## src/rtl/spi_fifo_pkg.sv

```systemverilog
// Shared register offsets and bit positions for the AHB SPI FIFO front-end.
package spi_fifo_pkg;

  // Register offsets, HADDR[3:2]
  localparam logic [1:0] REG_TXDATA = 2'h0;
  localparam logic [1:0] REG_RXDATA = 2'h1;
  localparam logic [1:0] REG_STATUS = 2'h2;
  localparam logic [1:0] REG_CTRL   = 2'h3;

  // STATUS bit positions
  localparam int unsigned ST_TX_EMPTY   = 0;
  localparam int unsigned ST_TX_FULL    = 1;
  localparam int unsigned ST_RX_EMPTY   = 2;
  localparam int unsigned ST_RX_FULL    = 3;
  localparam int unsigned ST_TX_OVF     = 4;
  localparam int unsigned ST_RX_OVF     = 5;
  localparam int unsigned ST_RX_UDF     = 6;
  localparam int unsigned ST_TX_LVL_LSB = 8;
  localparam int unsigned ST_RX_LVL_LSB = 16;
  localparam int unsigned LVL_FIELD_W   = 8;

  // CTRL bit positions
  localparam int unsigned CTRL_FLUSH_TX   = 0;
  localparam int unsigned CTRL_FLUSH_RX   = 1;
  localparam int unsigned CTRL_CLR_STICKY = 2;
  localparam int unsigned CTRL_TXIE       = 8;
  localparam int unsigned CTRL_RXIE       = 9;

  localparam int unsigned BYTE_W = 8;

endpackage

```

## src/rtl/ahb_spi_fifo_if.sv

```systemverilog
// AHB-Lite slave bus signals for the SPI FIFO front-end.
interface ahb_spi_fifo_if;
  logic        HSEL;
  logic        HREADY;
  logic [31:0] HADDR;
  logic [1:0]  HTRANS;
  logic        HWRITE;
  logic [31:0] HWDATA;
  logic [31:0] HRDATA;
  logic        HREADYOUT;

  modport master (
    output HSEL, HREADY, HADDR, HTRANS, HWRITE, HWDATA,
    input  HRDATA, HREADYOUT
  );

  modport slave (
    input  HSEL, HREADY, HADDR, HTRANS, HWRITE, HWDATA,
    output HRDATA, HREADYOUT
  );
endinterface

```

## src/rtl/sync_fifo.sv

```systemverilog
// Synchronous first-word-fall-through FIFO with flush and level count.
// Contents are not reset; dout reads 0 while empty.
module sync_fifo #(
  parameter int unsigned DEPTH = 8,
  parameter int unsigned WIDTH = 8,
  localparam int unsigned AW   = $clog2(DEPTH)
) (
  input  logic             clk,
  input  logic             rst_n,
  input  logic             push,
  input  logic             pop,
  input  logic             flush,
  input  logic [WIDTH-1:0] din,
  output logic [WIDTH-1:0] dout,
  output logic             empty,
  output logic             full,
  output logic [AW:0]      level
);

  logic [WIDTH-1:0] r_mem [DEPTH];
  logic [AW-1:0]    r_wr_ptr;
  logic [AW-1:0]    r_rd_ptr;
  logic [AW:0]      r_level;
  logic             w_do_push;
  logic             w_do_pop;

  assign empty = (r_level == '0);
  assign full  = (r_level == (AW+1)'(DEPTH));
  assign level = r_level;
  assign dout  = empty ? '0 : r_mem[r_rd_ptr];

  // A full FIFO still accepts a push when the head leaves in the same cycle
  assign w_do_pop  = pop & ~empty;
  assign w_do_push = push & (~full | w_do_pop);

  // Pointer and level bookkeeping; flush overrides any push/pop
  always_ff @(posedge clk or negedge rst_n) begin
    if (!rst_n) begin
      r_wr_ptr <= '0;
      r_rd_ptr <= '0;
      r_level  <= '0;
    end else if (flush) begin
      r_wr_ptr <= '0;
      r_rd_ptr <= '0;
      r_level  <= '0;
    end else begin
      if (w_do_push) r_wr_ptr <= AW'(r_wr_ptr + AW'(1));
      if (w_do_pop)  r_rd_ptr <= AW'(r_rd_ptr + AW'(1));
      case ({w_do_push, w_do_pop})
        2'b10:   r_level <= r_level + (AW+1)'(1);
        2'b01:   r_level <= r_level - (AW+1)'(1);
        default: r_level <= r_level;
      endcase
    end
  end

  // Storage array, written only on an accepted push
  always_ff @(posedge clk) begin
    if (w_do_push && !flush) r_mem[r_wr_ptr] <= din;
  end

endmodule

```

## src/rtl/ahb_spi_fifo.sv

```systemverilog
// AHB-Lite slave front-end buffering bytes to/from the SPI byte shifter.
// Optional interrupt support is compiled in with SPI_FIFO_IRQ_EN.
module ahb_spi_fifo
  import spi_fifo_pkg::*;
#(
  parameter int unsigned DEPTH = 8
) (
  input  logic              HCLK,
  input  logic              HRESETn,
  ahb_spi_fifo_if.slave     bus,
  output logic              tx_valid,
  output logic [BYTE_W-1:0] tx_data,
  input  logic              tx_ready,
  input  logic              rx_valid,
  input  logic [BYTE_W-1:0] rx_data,
  output logic              irq
);

  localparam int unsigned AW = $clog2(DEPTH);

  logic [1:0]        r_addr;
  logic              r_write;
  logic              r_valid;
  logic              r_tx_ovf;
  logic              r_rx_ovf;
  logic              r_rx_udf;

  logic              w_dp;
  logic              w_wr_tx;
  logic              w_rd_rx;
  logic              w_wr_ctrl;
  logic              w_flush_tx;
  logic              w_flush_rx;
  logic              w_clr_sticky;
  logic              w_tx_pop;
  logic              w_rx_pop;
  logic              w_set_tx_ovf;
  logic              w_set_rx_ovf;
  logic              w_set_rx_udf;
  logic [BYTE_W-1:0] w_tx_dout;
  logic [BYTE_W-1:0] w_rx_dout;
  logic              w_tx_empty;
  logic              w_tx_full;
  logic              w_rx_empty;
  logic              w_rx_full;
  logic [AW:0]       w_tx_level;
  logic [AW:0]       w_rx_level;
  logic [1:0]        w_ie;
  logic [31:0]       w_rdata;
  logic              w_unused;

  assign bus.HREADYOUT = 1'b1;
  assign w_unused = ^{bus.HADDR[31:4], bus.HADDR[1:0], bus.HTRANS[0], bus.HWDATA[31:8]};

  // Address-phase capture
  always_ff @(posedge HCLK or negedge HRESETn) begin
    if (!HRESETn) begin
      r_addr  <= '0;
      r_write <= 1'b0;
      r_valid <= 1'b0;
    end else if (bus.HREADY) begin
      r_valid <= bus.HSEL & bus.HTRANS[1];
      if (bus.HSEL && bus.HTRANS[1]) begin
        r_addr  <= bus.HADDR[3:2];
        r_write <= bus.HWRITE;
      end
    end
  end

  // Data-phase decode
  assign w_dp         = r_valid & bus.HREADY;
  assign w_wr_tx      = w_dp &  r_write & (r_addr == REG_TXDATA);
  assign w_rd_rx      = w_dp & ~r_write & (r_addr == REG_RXDATA);
  assign w_wr_ctrl    = w_dp &  r_write & (r_addr == REG_CTRL);
  assign w_flush_tx   = w_wr_ctrl & bus.HWDATA[CTRL_FLUSH_TX];
  assign w_flush_rx   = w_wr_ctrl & bus.HWDATA[CTRL_FLUSH_RX];
  assign w_clr_sticky = w_wr_ctrl & bus.HWDATA[CTRL_CLR_STICKY];

  assign tx_valid = ~w_tx_empty;
  assign tx_data  = w_tx_dout;
  assign w_tx_pop = tx_valid & tx_ready;
  assign w_rx_pop = w_rd_rx & ~w_rx_empty;

  // Sticky error events; a flush discards the byte without flagging overflow
  assign w_set_tx_ovf = w_wr_tx & w_tx_full & ~w_tx_pop & ~w_flush_tx;
  assign w_set_rx_ovf = rx_valid & w_rx_full & ~w_rx_pop & ~w_flush_rx;
  assign w_set_rx_udf = w_rd_rx & w_rx_empty;

  sync_fifo #(.DEPTH(DEPTH), .WIDTH(BYTE_W)) u_tx_fifo (
    .clk   (HCLK),
    .rst_n (HRESETn),
    .push  (w_wr_tx),
    .pop   (w_tx_pop),
    .flush (w_flush_tx),
    .din   (bus.HWDATA[BYTE_W-1:0]),
    .dout  (w_tx_dout),
    .empty (w_tx_empty),
    .full  (w_tx_full),
    .level (w_tx_level)
  );

  sync_fifo #(.DEPTH(DEPTH), .WIDTH(BYTE_W)) u_rx_fifo (
    .clk   (HCLK),
    .rst_n (HRESETn),
    .push  (rx_valid),
    .pop   (w_rx_pop),
    .flush (w_flush_rx),
    .din   (rx_data),
    .dout  (w_rx_dout),
    .empty (w_rx_empty),
    .full  (w_rx_full),
    .level (w_rx_level)
  );

  // Sticky flags; a same-cycle set wins over a clear
  always_ff @(posedge HCLK or negedge HRESETn) begin
    if (!HRESETn) begin
      r_tx_ovf <= 1'b0;
      r_rx_ovf <= 1'b0;
      r_rx_udf <= 1'b0;
    end else begin
      r_tx_ovf <= w_set_tx_ovf | (r_tx_ovf & ~w_clr_sticky);
      r_rx_ovf <= w_set_rx_ovf | (r_rx_ovf & ~w_clr_sticky);
      r_rx_udf <= w_set_rx_udf | (r_rx_udf & ~w_clr_sticky);
    end
  end

`ifdef SPI_FIFO_IRQ_EN
  logic [1:0] r_ie;
  logic       r_irq;

  // Interrupt enables held in CTRL[9:8]
  always_ff @(posedge HCLK or negedge HRESETn) begin
    if (!HRESETn) r_ie <= '0;
    else if (w_wr_ctrl) r_ie <= bus.HWDATA[CTRL_RXIE:CTRL_TXIE];
  end

  // Registered level interrupt
  always_ff @(posedge HCLK or negedge HRESETn) begin
    if (!HRESETn) r_irq <= 1'b0;
    else r_irq <= (r_ie[0] & w_tx_empty) | (r_ie[1] & ~w_rx_empty) | r_tx_ovf | r_rx_ovf;
  end

  assign w_ie = r_ie;
  assign irq  = r_irq;
`else
  assign w_ie = 2'b00;
  assign irq  = 1'b0;
`endif

  // Read mux, driven from the latched address throughout the data phase
  always_comb begin
    w_rdata = '0;
    case (r_addr)
      REG_TXDATA: w_rdata[BYTE_W-1:0] = w_tx_dout;
      REG_RXDATA: w_rdata[BYTE_W-1:0] = w_rx_dout;
      REG_STATUS: begin
        w_rdata[ST_TX_EMPTY] = w_tx_empty;
        w_rdata[ST_TX_FULL]  = w_tx_full;
        w_rdata[ST_RX_EMPTY] = w_rx_empty;
        w_rdata[ST_RX_FULL]  = w_rx_full;
        w_rdata[ST_TX_OVF]   = r_tx_ovf;
        w_rdata[ST_RX_OVF]   = r_rx_ovf;
        w_rdata[ST_RX_UDF]   = r_rx_udf;
        w_rdata[ST_TX_LVL_LSB +: LVL_FIELD_W] = LVL_FIELD_W'(w_tx_level);
        w_rdata[ST_RX_LVL_LSB +: LVL_FIELD_W] = LVL_FIELD_W'(w_rx_level);
      end
      default:    w_rdata[CTRL_RXIE:CTRL_TXIE] = w_ie;
    endcase
  end

  assign bus.HRDATA = w_rdata;

endmodule

```

## src/flat_wrapper.sv

```systemverilog
// flat-port wrapper written by rule: the top's interface ports become plain ports
module ahb_spi_fifo_flat import spi_fifo_pkg::*;
#(
  parameter int unsigned DEPTH = 8
)
  (HCLK, HRESETn, tx_valid, tx_data, tx_ready, rx_valid, rx_data, irq, bus_HSEL, bus_HREADY, bus_HADDR, bus_HTRANS, bus_HWRITE, bus_HWDATA, bus_HRDATA, bus_HREADYOUT);
  ahb_spi_fifo_if bus_i ();
  input  logic HCLK;
  input  logic HRESETn;
  output logic tx_valid;
  output logic [BYTE_W-1:0] tx_data;
  input  logic tx_ready;
  input  logic rx_valid;
  input  logic [BYTE_W-1:0] rx_data;
  output logic irq;
  input wire logic [$bits(bus_i.HSEL)-1:0] bus_HSEL;
  input wire logic [$bits(bus_i.HREADY)-1:0] bus_HREADY;
  input wire logic [$bits(bus_i.HADDR)-1:0] bus_HADDR;
  input wire logic [$bits(bus_i.HTRANS)-1:0] bus_HTRANS;
  input wire logic [$bits(bus_i.HWRITE)-1:0] bus_HWRITE;
  input wire logic [$bits(bus_i.HWDATA)-1:0] bus_HWDATA;
  output wire logic [$bits(bus_i.HRDATA)-1:0] bus_HRDATA;
  output wire logic [$bits(bus_i.HREADYOUT)-1:0] bus_HREADYOUT;
  assign bus_i.HSEL = bus_HSEL;
  assign bus_i.HREADY = bus_HREADY;
  assign bus_i.HADDR = bus_HADDR;
  assign bus_i.HTRANS = bus_HTRANS;
  assign bus_i.HWRITE = bus_HWRITE;
  assign bus_i.HWDATA = bus_HWDATA;
  assign bus_HRDATA = bus_i.HRDATA;
  assign bus_HREADYOUT = bus_i.HREADYOUT;
  ahb_spi_fifo #(.DEPTH(DEPTH)) u_core (.HCLK(HCLK), .HRESETn(HRESETn), .bus(bus_i), .tx_valid(tx_valid), .tx_data(tx_data), .tx_ready(tx_ready), .rx_valid(rx_valid), .rx_data(rx_data), .irq(irq));
endmodule
```

## config.mk

```make
export PLATFORM = asap7
export DESIGN_NAME = ahb_spi_fifo_flat
export DESIGN_NICKNAME = d
export VERILOG_FILES = /design/src/rtl/spi_fifo_pkg.sv /design/src/rtl/ahb_spi_fifo_if.sv /design/src/rtl/sync_fifo.sv /design/src/rtl/ahb_spi_fifo.sv /design/src/flat_wrapper.sv
export SDC_FILE = /design/constraint.sdc
export NUM_CORES = 1
export LEC_CHECK = 0
export ABC_AREA = 0
export CAP_MARGIN = 20
export CORE_MARGIN = 2.5
export CORE_UTILIZATION = 44
export CORNER = WC
export DETAILED_ROUTE_END_ITERATION = 10
export DONT_BUFFER_PORTS = 1
export GPL_ROUTABILITY_DRIVEN = 0
export PLACE_DENSITY = 0.57
export REMOVE_ABC_BUFFERS = 1
export SYNTH_ARGS = -nofsm -noshare
export SYNTH_HDL_FRONTEND = slang
export SYNTH_HIERARCHICAL = 1
export SYNTH_MINIMUM_KEEP_SIZE = 0
export SYNTH_SLANG_ARGS = --single-unit
```

## constraint.sdc

```tcl
# times in ps, capacitances in fF
create_clock -name HCLK -period 905 [get_ports HCLK]
set_clock_uncertainty 15 [all_clocks]
set_input_delay 135.75 -clock HCLK [delete_from_list [all_inputs] [get_ports HCLK]]
set_output_delay 135.75 -clock HCLK [all_outputs]
set_load 2 [all_outputs]
```

==> metrics.sh, run 1 <==
INITIALDRTVIOLATIONCOUNT=179
UTILIZATION=0.477
POWER.SWITCHING_FRACTION=0.359
WORST_SETUP_HOLD_PATH_CLK_SLEW_PS=25
CELL_INTERNAL_PWR_uW=496
NETLIST_AREA_UM2=120
ROUTE.DETAILED.VIAS_PER_INST=7.25
SYNTH_WARNINGS=35
VIA_TOTAL_AFTER_DETAILED_ROUTING=8332
WORSTREG2REGSTART='u_core/u_tx_fifo/level[2]'
SYNTHFLOPTYPE='DFFHQNx1_ASAP7_75t_R'
TIMING.SETUP.CRITICAL_PATH_CLASS='flop to output pin'
CTS-RESIZED-GATES=0
DPL-INSTANCE-AREA_UM2=120
TIMING.HOLD.WORST.CLASS='primary input to flop'
SYN_INST=1023
P_SW_uW=279
STATUS='finished, final reports clean'
DESIGN_POWER_TOTAL_uW=777
R2R_WORST_PATH_DEPTH=10
INITIAL_UTILIZATION=0.451
POST-ROUTE-DRC-COUNT=0
POST-ROUTE-CELL-AREA_UM2=127
SYNTHTOPCELLSBYCOUNT='INVx1_ASAP7_75t_R, AND3x1_ASAP7_75t_R, AO21x1_ASAP7_75t_R'
NUMPLACEDINSTANCES=1114
CORE-AREA_UM2=266
POST-SYNTH-TOP-AREA-FRACTION=0.311
DETAILROUTE.WIRELENGTH.M3_UM=1240
M2_LENGTH_UM=1200
DETAIL_ROUTE.WL_PER_CELL_UM=2.37
RSZ_0062_RAISED_AFTER_GLOBAL_ROUTING='false'
DRIVE_ABOVE_1_SHARE=0.173
NETLIST.TOP_CELL.BY_AREA='DFFHQNx1_ASAP7_75t_R'
FINAL_CELLS=1150
YOSYSMOSTFREQUENTCELL='INVx1_ASAP7_75t_R'
AREA.GROWTH.SYNTH_TO_FINAL_PCT=5.90
SYNTH-ASYNC-RESET-RATIO=0.174
P_CLK_FRAC=0.216
COMB_POWER_SHARE=0.426
HOLD_PATH_END='u_core/r_valid'
TIMING_WORST_SLEW_PIN_VALUE_PS=245
WORST_SLEW_MARGIN=0.233
R2R_SETUP_SLACK_PS=174
CTS-HTREE-LEVELS=4
FLIP_FLOP_AND_LATCH_COUNT_AFTER_SYNTHESIS=155
INSERTION_DELAY_PS=126
TIMING_HOLD_VIOLATIONS_FINAL=0
TIMING.RR.END='u_core/u_tx_fifo/r_mem[6][2]'
M4WIRELENGTH_UM=221
IR_DROP_uV=2730
TIMING.FINAL.CRIT_PERIOD_PS=844
GRTUSAGETOTAL=0.0698
CRITICAL_PATH.MAX_STAGE_DELAY_PS=91
WHS_PATH_DEPTH=2
ROWS=60
FIN_NETS=1101
CHIPHEIGHT_UM=21.5
CLOCK_PATH_BUFFERS=2
FINAL_ANTENNA_NET_COUNT=0
POST_CTS.REPAIR.SETUP_BUFFERS=0
LAYOUT.FILLER_CELLS=1447
DP.FINAL_HPWL_UM=1870
CRIT_PATH_LAUNCH_TYPE='flop'
FIN_SETUP_TNS_PS=0
TIMING.CRITICAL_PATH.ARRIVAL_PS=693
CRITICAL_PATH.MAX_FANOUT=19
CTS-BUFFERS-INSERTED=17
SYNTHESIS.AREA_PER_INSTANCE_UM2=0.117
SYNTH_CELL_TYPE_COUNT=38
DRT_PRE_ANTENNA_ITERS=4
SYNTH.TOP_CELLS.BY_AREA='DFFHQNx1_ASAP7_75t_R, AND3x1_ASAP7_75t_R, AO21x1_ASAP7_75t_R, DFFASRHQNx1_ASAP7_75t_R, OA211x2_ASAP7_75t_R'
POWER_DENSITY_nW_PER_UM2=6120
CTS_NUM_SINKS=155
SLOWEST_STAGE='OA211x2_ASAP7_75t_R'
IO_BUFFERS=0
REPORT.FINAL.SETUP_VIOL=0
GRT_OVERFLOW=0
SEQ_POWER_SHARE=0.357
CRITICAL_PATH.CELL_CHAIN='BUFx2 -> INVx1 -> OA211x2 -> OR3x1 -> AND3x1 -> AND2x2 -> AO21x1 -> AO22x1'
NUM_ANTENNA_CELLS=0
GRT_FIRST_PASS_WIRELENGTH_UM=4080
ACHIEVABLE-FREQUENCY_MHz=1190
LARGEST_NET_DEGREE_AT_THE_START_OF_GLOBAL_ROUTING=40
SYNTH_SEQ_AREA_SHARE=0.397
TIMING.CRITICAL_PATH.REQUIRED_PS=754
TIMING.FINAL.MAX_SLEW_VIOLATIONS=0
GRT_PASS1_VIAS=7304
NUMBER_OF_MAX_CAPACITANCE_VIOLATIONS_REPORTED=0
DIEAREA_UM2=462
FLOORPLAN.DIE.WIDTH_UM=21.5
POWER.STATIC_LEAKAGE_uW=1.43
BOUNDARYPINS=124
PERIOD_SHARE=0.932
ROOT_BUFFER='BUFx4_ASAP7_75t_R'
TIMING.HOLD.WORST.START='bus_HREADY'
ROUTED_WL_UM=2730
SETUP.WORST_PATH.END_CLASS='output pin'
TRITONCTS='built'
-- registers in the layout, indices dropped and copies added, names as in the netlist --
signal                     cells
u_core/u_tx_fifo/r_mem        64
u_core/u_tx_fifo/level         4
u_core/r_write                 1
u_core/r_rx_ovf                1
u_core/u_rx_fifo/level         4
u_core/r_addr                  2
u_core/r_rx_udf                1
u_core/u_tx_fifo/r_rd_ptr      3
u_core/u_rx_fifo/r_wr_ptr      3
u_core/r_tx_ovf                1
u_core/u_tx_fifo/r_wr_ptr      3
u_core/r_valid                 1
u_core/u_rx_fifo/r_rd_ptr      3
u_core/u_rx_fifo/r_mem        64
-- critical path, delay by kind of cell (launching register included) --
kind                   cells  cell delay (ps)
and+or+nand+nor            3              149
DFF                        1               81
AOI/OAI and AO/OA          3              180
buffers and inverters      2              155
-- cells in the final DEF, fill, tap and decap left out, types with 4 or more instances in the layout --
cell / count
BUFx10_ASAP7_75t_R: 17
DFFHQNx1_ASAP7_75t_R: 128
AO22x1_ASAP7_75t_R: 7
BUFx2_ASAP7_75t_R: 12
OAI21x1_ASAP7_75t_R: 12
TIEHIx1_ASAP7_75t_R: 28
NOR2x1_ASAP7_75t_R: 6
OR4x1_ASAP7_75t_R: 8
NAND3x1_ASAP7_75t_R: 4
AND2x2_ASAP7_75t_R: 25
OR2x2_ASAP7_75t_R: 4
OR3x1_ASAP7_75t_R: 38
AND3x1_ASAP7_75t_R: 167
INVx1_ASAP7_75t_R: 169
TIELOx1_ASAP7_75t_R: 17
OA21x2_ASAP7_75t_R: 8
NAND2x1_ASAP7_75t_R: 89
OA211x2_ASAP7_75t_R: 73
INVx6_ASAP7_75t_R: 5
AO21x1_ASAP7_75t_R: 141
DFFASRHQNx1_ASAP7_75t_R: 27
XNOR2x2_ASAP7_75t_R: 4
-- cell type report --
| cell class | instances | area [um^2] | area share |
|---|---|---|---|
| multi-input combinational | 609 | 58.0 | 0.457 |
| timing repair buffer | 18 | 1.60 | 0.0126 |
| sequential | 155 | 47.6 | 0.375 |
| clock buffer | 22 | 5.00 | 0.0394 |
| tap | 120 | 3.50 | 0.0276 |
| inverter | 172 | 7.67 | 0.0604 |
| tie | 45 | 1.97 | 0.0155 |
| clock inverter | 9 | 1.63 | 0.0129 |
-- metal layers --
layer  GRT usage  up-vias  part of all wire
M1             -     3338                 -
M2         0.173     4571              0.44
M3         0.128      363              0.45
M4        0.0215       60             0.081
M5        0.0182        0             0.027
M6             0        0                 0
M7             0        -                 0
-- power by group through the flow --
stage | clock network, uW | logic, uW | registers (uW)
floorplan | 0 | 273 | 299
CTS | 169 | 332 | 278
detailed placement | 0 | 330 | 283
finish | 168 | 331 | 278
global route | 175 | 349 | 281
global placement | 0 | 329 | 283
-- repair_timing --
item | CTS | global route
setup endpoints to repair | 0 | 0
hold buffers | 5 | 0
endpoints found under the hold margin | 31 | 0
-- logic make-up (layout without fill, tap and decap cells) --
family	after synthesis	count (layout)	share of synthesized area
and+or+nand+nor	351	351	0.262
buffers and inverters	255	221	0.118
AOI/OAI and AO/OA	250	250	0.210
DFF	155	155	0.397
xor gates and xnor gates	6	6	0.00803
other	4	45	0.00146
adders and majority gates	2	2	0.00341
-- through the flow --
step                      hold slack (ps)  worst slack, ps
final                                8.47             61.3
after global routing                0.771             32.7
after CTS                            5.27             56.4
after detailed placement             81.3              190
after global placement               80.9              191
after floorplan                      79.2             48.9
-- how the worst max path moves through the flow --
stage                                   end                    startpoint  depth (start not counted)  slack (ps)
2_1_floorplan                 bus_HRDATA[0]  u_core/u_tx_fifo/r_rd_ptr[0]                          7          49
3_3_place_gp   u_core/u_tx_fifo/r_mem[4][2]     u_core/u_tx_fifo/level[2]                         10         191
3_5_place_dp   u_core/u_tx_fifo/r_mem[4][2]     u_core/u_tx_fifo/level[2]                         10         190
4_1_cts                       bus_HRDATA[3]  u_core/u_tx_fifo/r_rd_ptr[1]                          8          56
5_1_grt                       bus_HRDATA[3]  u_core/u_tx_fifo/r_rd_ptr[1]                          8          33
6_report                      bus_HRDATA[0]  u_core/u_tx_fifo/r_rd_ptr[1]                          8          61
No activity file was read; power rests on OpenSTA's default activity.
==> run 2, diff against run 1 <==
- ABC_AREA: 0 -> 1
- CORE_ASPECT_RATIO: not set -> 0.7
- CORE_MARGIN: 2.5 -> not set
==> run 2 against run 1 <==
  * Sequential cell count stayed put
  * Largest power group unchanged
  * Non-clock buffer count grew 1
  * Critical path type unchanged
  * Worst hold slack improved by 5.7 ps
  * Sequential share of layout area shrank 2.3 points
==> metrics.sh, run 2 <==
CRITICAL_PATH.MAX_FANOUT=34  # +15
ROUTE.DETAILED.VIAS_PER_INST=7.78  # +7.3%
SETUP.WORST_PATH.END_CLASS='output pin'
SYNTH-XOR-AREA-SHARE=0.00620  # -0.00183
TIMING.SETUP.CRITICAL_PATH_CLASS='flop to output pin'
FINAL_ANTENNA_NET_COUNT=0  # unchanged
DETAIL_ROUTE.WL_PER_CELL_UM=2.56  # +8.2%
MAIN_COMBINATIONAL_CELL_FAMILY_BY_AREA_AFTER_SYNTHESIS='compound AO/OA/AOI/OAI gates'
SYNTH_COMPOUND_GATE_AREA_SHARE=0.323  # +0.113
WORST_SLEW_MARGIN=0.177  # -0.0559
R2R_WORST_PATH_DEPTH=8  # -2
FLOORPLAN.DIE.WIDTH_UM=22.5  # +4.6%
TIMING.FINAL.MAX_SLEW_VIOLATIONS=0  # unchanged
SETUP_SLACK_PS=150  # +89.0 ps
STATUS='finished, final reports clean'
ROWS=52  # -13%
LARGEST_NET_DEGREE_AT_THE_START_OF_GLOBAL_ROUTING=35  # -13%
IO_BUFFERS=0  # unchanged
REPORT.FINAL.SETUP_VIOL=0  # unchanged
COMB_POWER_SHARE=0.473  # +0.047
P_CLK_FRAC=0.189  # -0.027
DPL-INSTANCE-AREA_UM2=129  # +7.3%
DP.FINAL_HPWL_UM=2020  # +7.9%
SEQ_POWER_SHARE=0.339  # -0.018
CRIT_PATH_LAUNCH_TYPE='flop'
NUMBER_OF_MAX_CAPACITANCE_VIOLATIONS_REPORTED=0  # unchanged
DRIVE_ABOVE_1_SHARE=0.112  # -0.0612
SYNTH_SIMPLE_GATE_AREA_FRAC=0.199  # -0.0631
TIMING.CRITICAL_PATH.ARRIVAL_PS=604  # -89 ps
TIMING.HOLD.WORST.CLASS='primary input to flop'
NETLIST_AREA_UM2=129  # +7.9%
TIMING.FINAL.CRIT_PERIOD_PS=755  # -89.0 ps
CTS_NUM_SINKS=155  # unchanged
WHS_PATH_DEPTH=2  # unchanged
INITIAL_UTILIZATION=0.450  # -0.000483
GRT_FIRST_PASS_WIRELENGTH_UM=4500  # +10%
FINAL_COMMON_CELL='AO21x1_ASAP7_75t_R'
PERIOD_SHARE=0.834  # -0.0983
CELL_INTERNAL_PWR_uW=517  # +4.3%
YOSYSMOSTFREQUENTCELL='AO21x1_ASAP7_75t_R'
SYNTHFLOPTYPE='DFFHQNx1_ASAP7_75t_R'
DIEAREA_UM2=368  # -20%
SYNTH-ASYNC-RESET-RATIO=0.174  # unchanged
POWER.STATIC_LEAKAGE_uW=1.47  # +2.7%
RSZ_0062_RAISED_AFTER_GLOBAL_ROUTING='false'
TIMING_WORST_SLEW_PIN_VALUE_PS=263  # +17.9 ps
IR_DROP_uV=1850  # -32%
SYNTH_SEQ_AREA_SHARE=0.368  # -0.0292
POST_SYNTH_FA_HA_MAJ_AREA_FRACTION=0.00316  # -0.000250
LARGEST_REGISTERS='u_core/u_rx_fifo/r_mem x64, u_core/u_tx_fifo/r_mem x64'
CTS-HTREE-LEVELS=4  # unchanged
PLACE_WORST_SETUP_SLACK_PS=179  # -11.5 ps
TRITONCTS='built'
FIN_NETS=1145  # +4.0%
GRT_PASS1_VIAS=7838  # +7.3%
GRTUSAGETOTAL=0.100  # +0.0304
P_SW_uW=339  # +22%
FLIP_FLOP_AND_LATCH_COUNT_AFTER_SYNTHESIS=155  # unchanged
ACHIEVABLE-FREQUENCY_MHz=1330  # +12%
AREA.GROWTH.SYNTH_TO_FINAL_PCT=4.46
ROUTED_WL_UM=3020  # +11%
SYNTH_CELL_TYPE_COUNT=36  # -5.3%
TIMING.CRITICAL_PATH.REQUIRED_PS=754  # about the same
VIA_TOTAL_AFTER_DETAILED_ROUTING=9167  # +10%
SYNTHTOPCELLSBYCOUNT='AO21x1_ASAP7_75t_R, OAI21x1_ASAP7_75t_R, INVx1_ASAP7_75t_R'
SYNTHESIS.AREA_PER_INSTANCE_UM2=0.122  # +4.2%
FIN_SETUP_TNS_PS=0  # unchanged
DRT_PRE_ANTENNA_ITERS=4  # unchanged
POST-ROUTE-DRC-COUNT=0  # unchanged
ROOT_BUFFER='BUFx4_ASAP7_75t_R'
BOUNDARYPINS=124  # unchanged
POWER_DENSITY_nW_PER_UM2=6350  # +3.8%
POST-SYNTH-TOP-AREA-FRACTION=0.289  # -0.0229
SYNTH.TOP_CELLS.BY_AREA='DFFHQNx1_ASAP7_75t_R, OAI21x1_ASAP7_75t_R, AO21x1_ASAP7_75t_R, DFFASRHQNx1_ASAP7_75t_R, OR3x1_ASAP7_75t_R'
SYNTH_WARNINGS=35  # unchanged
CLOCK_PATH_BUFFERS=2  # unchanged
NUM_ANTENNA_CELLS=0  # unchanged
INITIALDRTVIOLATIONCOUNT=193  # +7.8%
INSERTION_DELAY_PS=126  # about the same
NETLIST.TOP_CELL.BY_AREA='DFFHQNx1_ASAP7_75t_R'
CTS-BUFFERS-INSERTED=17  # unchanged
POST-ROUTE-CELL-AREA_UM2=135  # +6.5%
FINAL_CELL_MIX='AO21x1_ASAP7_75t_R, OAI21x1_ASAP7_75t_R, INVx1_ASAP7_75t_R'
TIMING_HOLD_VIOLATIONS_FINAL=0  # unchanged
CORE-AREA_UM2=287  # +8.0%
SYN_INST=1060  # +3.6%
WORST_SETUP_HOLD_PATH_CLK_SLEW_PS=23  # -2 ps
CHIPHEIGHT_UM=16.3  # -24%
GRT_OVERFLOW=0  # unchanged
POWER.SWITCHING_FRACTION=0.395  # +0.0361
[run 2: layer usage]
| metal | track usage | routed length (um) |
|---|---|---|
| M5 | 0.0188 | 58 |
| M4 | 0.0295 | 316 |
| M3 | 0.164 | 1250 |
| M6 | 0 | 0 |
| M7 | 0 | 0 |
| M2 | 0.280 | 1400 |
[run 2: worst paths after layout]
kind	from	endpoint	slack (ps)
hold reg to reg	u_core/r_tx_ovf	u_core/r_tx_ovf	69
max in group asynchronous	HRESETn	u_core/r_tx_ovf	793
setup reg to reg	u_core/r_addr[0]	u_core/u_tx_fifo/r_mem[6][7]	163
setup / recovery	u_core/u_tx_fifo/r_rd_ptr[0]	bus_HRDATA[4]	150
hold / removal	bus_HREADY	u_core/r_valid	14
min in group asynchronous	HRESETn	u_core/u_tx_fifo/r_wr_ptr[2]	31
[run 2: power groups by stage]
stage	clock (uW)	sequential (uW)	combinational, uW
global placement	0	296	404
detailed placement	0	296	405
global route	168	294	427
CTS	163	291	407
floorplan	0	302	331
finish	162	291	406
[run 2: layout make-up]
class                           instances  area, um^2
Inverter                              140        6.40
Multi-Input combinational cell        684        68.7
Timing Repair Buffer                   19        1.40
Clock buffer                           26        5.29
Clock inverter                          6       0.714
Tap cell                              104        3.03
Sequential cell                       155        47.6
Tie cell                               45        1.97
Fill cell                            1517         152
[run 2: cells by family after synthesis]
family	Yosys count
DFF	155
xor gates and xnor gates	5
AOI/OAI and AO/OA	413
adders and majority gates	2
other	4
and+or+nand+nor	264
buffers and inverters	217
[run 2: timing repair]
| action | 4_1_cts | 5_1_grt |
|---|---|---|
| resized for setup | 0 | 0 |
| hold endpoints to repair | 31 | 1 |
| setup buffers | 0 | 0 |
| hold buffers | 5 | 1 |
[run 2: worst max-delay path: stages (launching register included)]
cell and delay [ps]:
DFFASRHQNx1_ASAP7_75t_R 99, BUFx2_ASAP7_75t_R 102, AO21x1_ASAP7_75t_R 57, AO21x1_ASAP7_75t_R 34, AO21x1_ASAP7_75t_R 37, AOI21x1_ASAP7_75t_R 43
AND3x1_ASAP7_75t_R 51, OR3x1_ASAP7_75t_R 40
[run 2: per-stage QoR]
step           cells  power [uW]  utilization  hold WS [ps]
2_1_floorplan   1024         633            -          64.1
3_3_place_gp    1141         700        0.448          69.1
3_5_place_dp    1141         701        0.448          69.6
4_1_cts         1178         860        0.470         0.508
5_1_grt         1179         889        0.470          8.36
6_report        1179         858        0.470          14.2
==> run 3, diff against run 2 <==
- clock period: 905 -> 700 ps (I/O delays scaled with it)
==> run 3 against run 2 <==
  * Critical endpoint unchanged
  * Sequential share of layout area down 0.56 points
  * Count of clock-buffer cells in the layout is the same
  * Global-route usage increased by 0.18 points
  * Via count up 1.4%
  * Routed wire length grew 0.50%
==> metrics.sh, run 3 (synthesized netlist as in run 2, its figures left out) <==
DRT_PRE_ANTENNA_ITERS=4  # unchanged
LARGEST_REGISTERS='u_core/u_rx_fifo/r_mem x64, u_core/u_tx_fifo/r_mem x64'
POWER.STATIC_LEAKAGE_uW=1.50  # +2.3%
POWER_DENSITY_nW_PER_UM2=8050  # +27%
DRIVE_ABOVE_1_SHARE=0.144  # +0.0321
TIMING.HOLD.WORST.CLASS='primary input to flop'
CRITICAL_PATH.MAX_FANOUT=26  # -24%
REPORT.FINAL.SETUP_VIOL=0  # unchanged
CTS-HTREE-LEVELS=4  # unchanged
PATH_DELAY_FAMILY='compound AO/OA/AOI/OAI gates'
DP.FINAL_HPWL_UM=2060  # +2.3%
INITIALDRTVIOLATIONCOUNT=157  # -19%
CORE-AREA_UM2=287  # unchanged
POST-ROUTE-DRC-COUNT=0  # unchanged
ACHIEVABLE-FREQUENCY_MHz=1480
GRTUSAGETOTAL=0.102  # +0.00181
AREA.GROWTH.SYNTH_TO_FINAL_PCT=6.16
BOUNDARYPINS=124  # unchanged
TIMING_WORST_SLEW_PIN_VALUE_PS=268  # +4.55 ps
GRT_PASS1_VIAS=8126  # +3.7%
NUMBER_OF_MAX_CAPACITANCE_VIOLATIONS_REPORTED=0  # unchanged
CTS_NUM_SINKS=155  # unchanged
TIMING.CRITICAL_PATH.REQUIRED_PS=580  # -174 ps
INSERTION_DELAY_PS=128  # +2 ps
TIMING.SETUP.CRITICAL_PATH_CLASS='flop to output pin'
DETAIL_ROUTE.WL_PER_CELL_UM=2.50  # -2.6%
TIMING.CRITICAL_PATH.ARRIVAL_PS=555  # -49 ps
ROUTE.DETAILED.VIAS_PER_INST=7.63  # -1.8%
CHIPHEIGHT_UM=16.3  # unchanged
NUMPLACEDINSTANCES=1161  # +1.8%
DIEAREA_UM2=368  # unchanged
FINAL_ANTENNA_NET_COUNT=0  # unchanged
DPL-INSTANCE-AREA_UM2=130  # +1.2%
INITIAL_UTILIZATION=0.450  # unchanged
VIA_TOTAL_AFTER_DETAILED_ROUTING=9291  # +1.4%
ROWS=52  # unchanged
RSZ_0062_RAISED_AFTER_GLOBAL_ROUTING='false'
WORST-PATH-BUF-INV=1  # unchanged
MOST_NUMEROUS_CELL_ON_THE_CRITICAL_PATH='AO21x1_ASAP7_75t_R'
POST-ROUTE-CELL-AREA_UM2=137  # +1.6%
LARGEST_NET_DEGREE_AT_THE_START_OF_GLOBAL_ROUTING=35  # unchanged
SETUP.WORST_PATH.END_CLASS='output pin'
STATUS='finished, final reports clean'
ROOT_BUFFER='BUFx4_ASAP7_75t_R'
CTS-BUFFERS-INSERTED=17  # unchanged
FLOORPLAN.DIE.WIDTH_UM=22.5  # unchanged
WORST_SLEW_MARGIN=0.163  # -0.0142
FINAL_CELLS=1217  # +3.2%
CRITICAL_PATH.CELL_CHAIN='BUFx6f -> AO21x1 -> AO21x1 -> AO21x1 -> AOI21x1 -> AND3x1 -> OR3x1'
SLOWEST_STAGE='DFFASRHQNx1_ASAP7_75t_R'
GRT_FIRST_PASS_WIRELENGTH_UM=4580  # +1.9%
CRITICAL_PATH.MAX_STAGE_DELAY_PS=122  # +20 ps
TIMING.FINAL.MAX_SLEW_VIOLATIONS=0  # unchanged
CLOCK_PATH_BUFFERS=2  # unchanged
FIN_NETS=1185  # +3.5%
CRIT_PATH_LAUNCH_TYPE='flop'
ROUTED_WL_UM=3040  # +0.50%
PERIOD_SHARE=0.964
IO_BUFFERS=0  # unchanged
WORST_SETUP_HOLD_PATH_CLK_SLEW_PS=24  # about the same
TRITONCTS='built'
TIMING.FINAL.CRIT_PERIOD_PS=675
TIMING_HOLD_VIOLATIONS_FINAL=0  # unchanged
FINAL_COMMON_CELL='AO21x1_ASAP7_75t_R'
NUM_ANTENNA_CELLS=0  # unchanged
IR_DROP_uV=2640  # +43%
GRT_OVERFLOW=0  # unchanged
FINAL_CELL_MIX='AO21x1_ASAP7_75t_R, OAI21x1_ASAP7_75t_R, INVx1_ASAP7_75t_R'
## run 3: area by class of cell
type / instances / area [um^2]
Fill cell: 1498 / 150
Multi-Input combinational cell: 684 / 68.7
Sequential cell: 155 / 47.6
Inverter: 140 / 6.49
Clock buffer: 26 / 4.65
Timing Repair Buffer: 59 / 4.53
Tap cell: 104 / 3.03
Tie cell: 45 / 1.97
Clock inverter: 4 / 0.321
## run 3: metrics by stage
stage	total power (uW)	utilization	TNS (ps)	hold WS, ps	worst slack [ps]
after floorplan	817	-	-1970	61.8	-58.2
after global placement	918	0.453	0	62.6	58.8
after detailed placement	920	0.453	0	62.7	44.8
after CTS	1110	0.475	0	2.43	2.52
after global routing	1150	0.478	0	0.0127	0.939
final	1110	0.478	0	6.47	25.4
## run 3: worst reg2reg max path: cells and delay by family (launching register included)
family	cells	stage delay, ps
DFF	1	143
and+or+nand+nor	3	180
AOI/OAI and AO/OA	3	112
buffers and inverters	3	179
## run 3: power by group
group	switching [uW]	internal [uW]
logic	315	233
registers	46.2	324
clock network	79.0	106
## run 3: final timing paths
check	slack, ps	depth (start not counted)	start	to
worst min-delay path	6	2	bus_HWDATA[1]	u_core/u_tx_fifo/r_mem[5][1]
worst max register to register	41	9	u_core/r_addr[1]	u_core/u_rx_fifo/r_mem[2][2]
worst max-delay path	25	7	u_core/u_tx_fifo/r_rd_ptr[0]	bus_HRDATA[4]
worst min register to register	68	1	u_core/r_rx_udf	u_core/r_rx_udf
min in group asynchronous	23	2	HRESETn	u_core/u_tx_fifo/level[0]
max in group asynchronous	593	2	HRESETn	u_core/r_rx_udf
## run 3: layer usage
metal,wire length [um],GRT usage
M5,55,0.0177
M2,1440,0.281
M7,0,0
M3,1240,0.167
M4,310,0.0369
M6,0,0
## run 3: timing repair
action                                  4_1_cts  5_1_grt
endpoints found under the setup margin        7       16
setup buffers                                 2        0
pin swaps                                     0        2
hold buffers                                 16        8
cloned                                        0        0
resized for setup                             3       12
hold endpoints to repair                     35       16
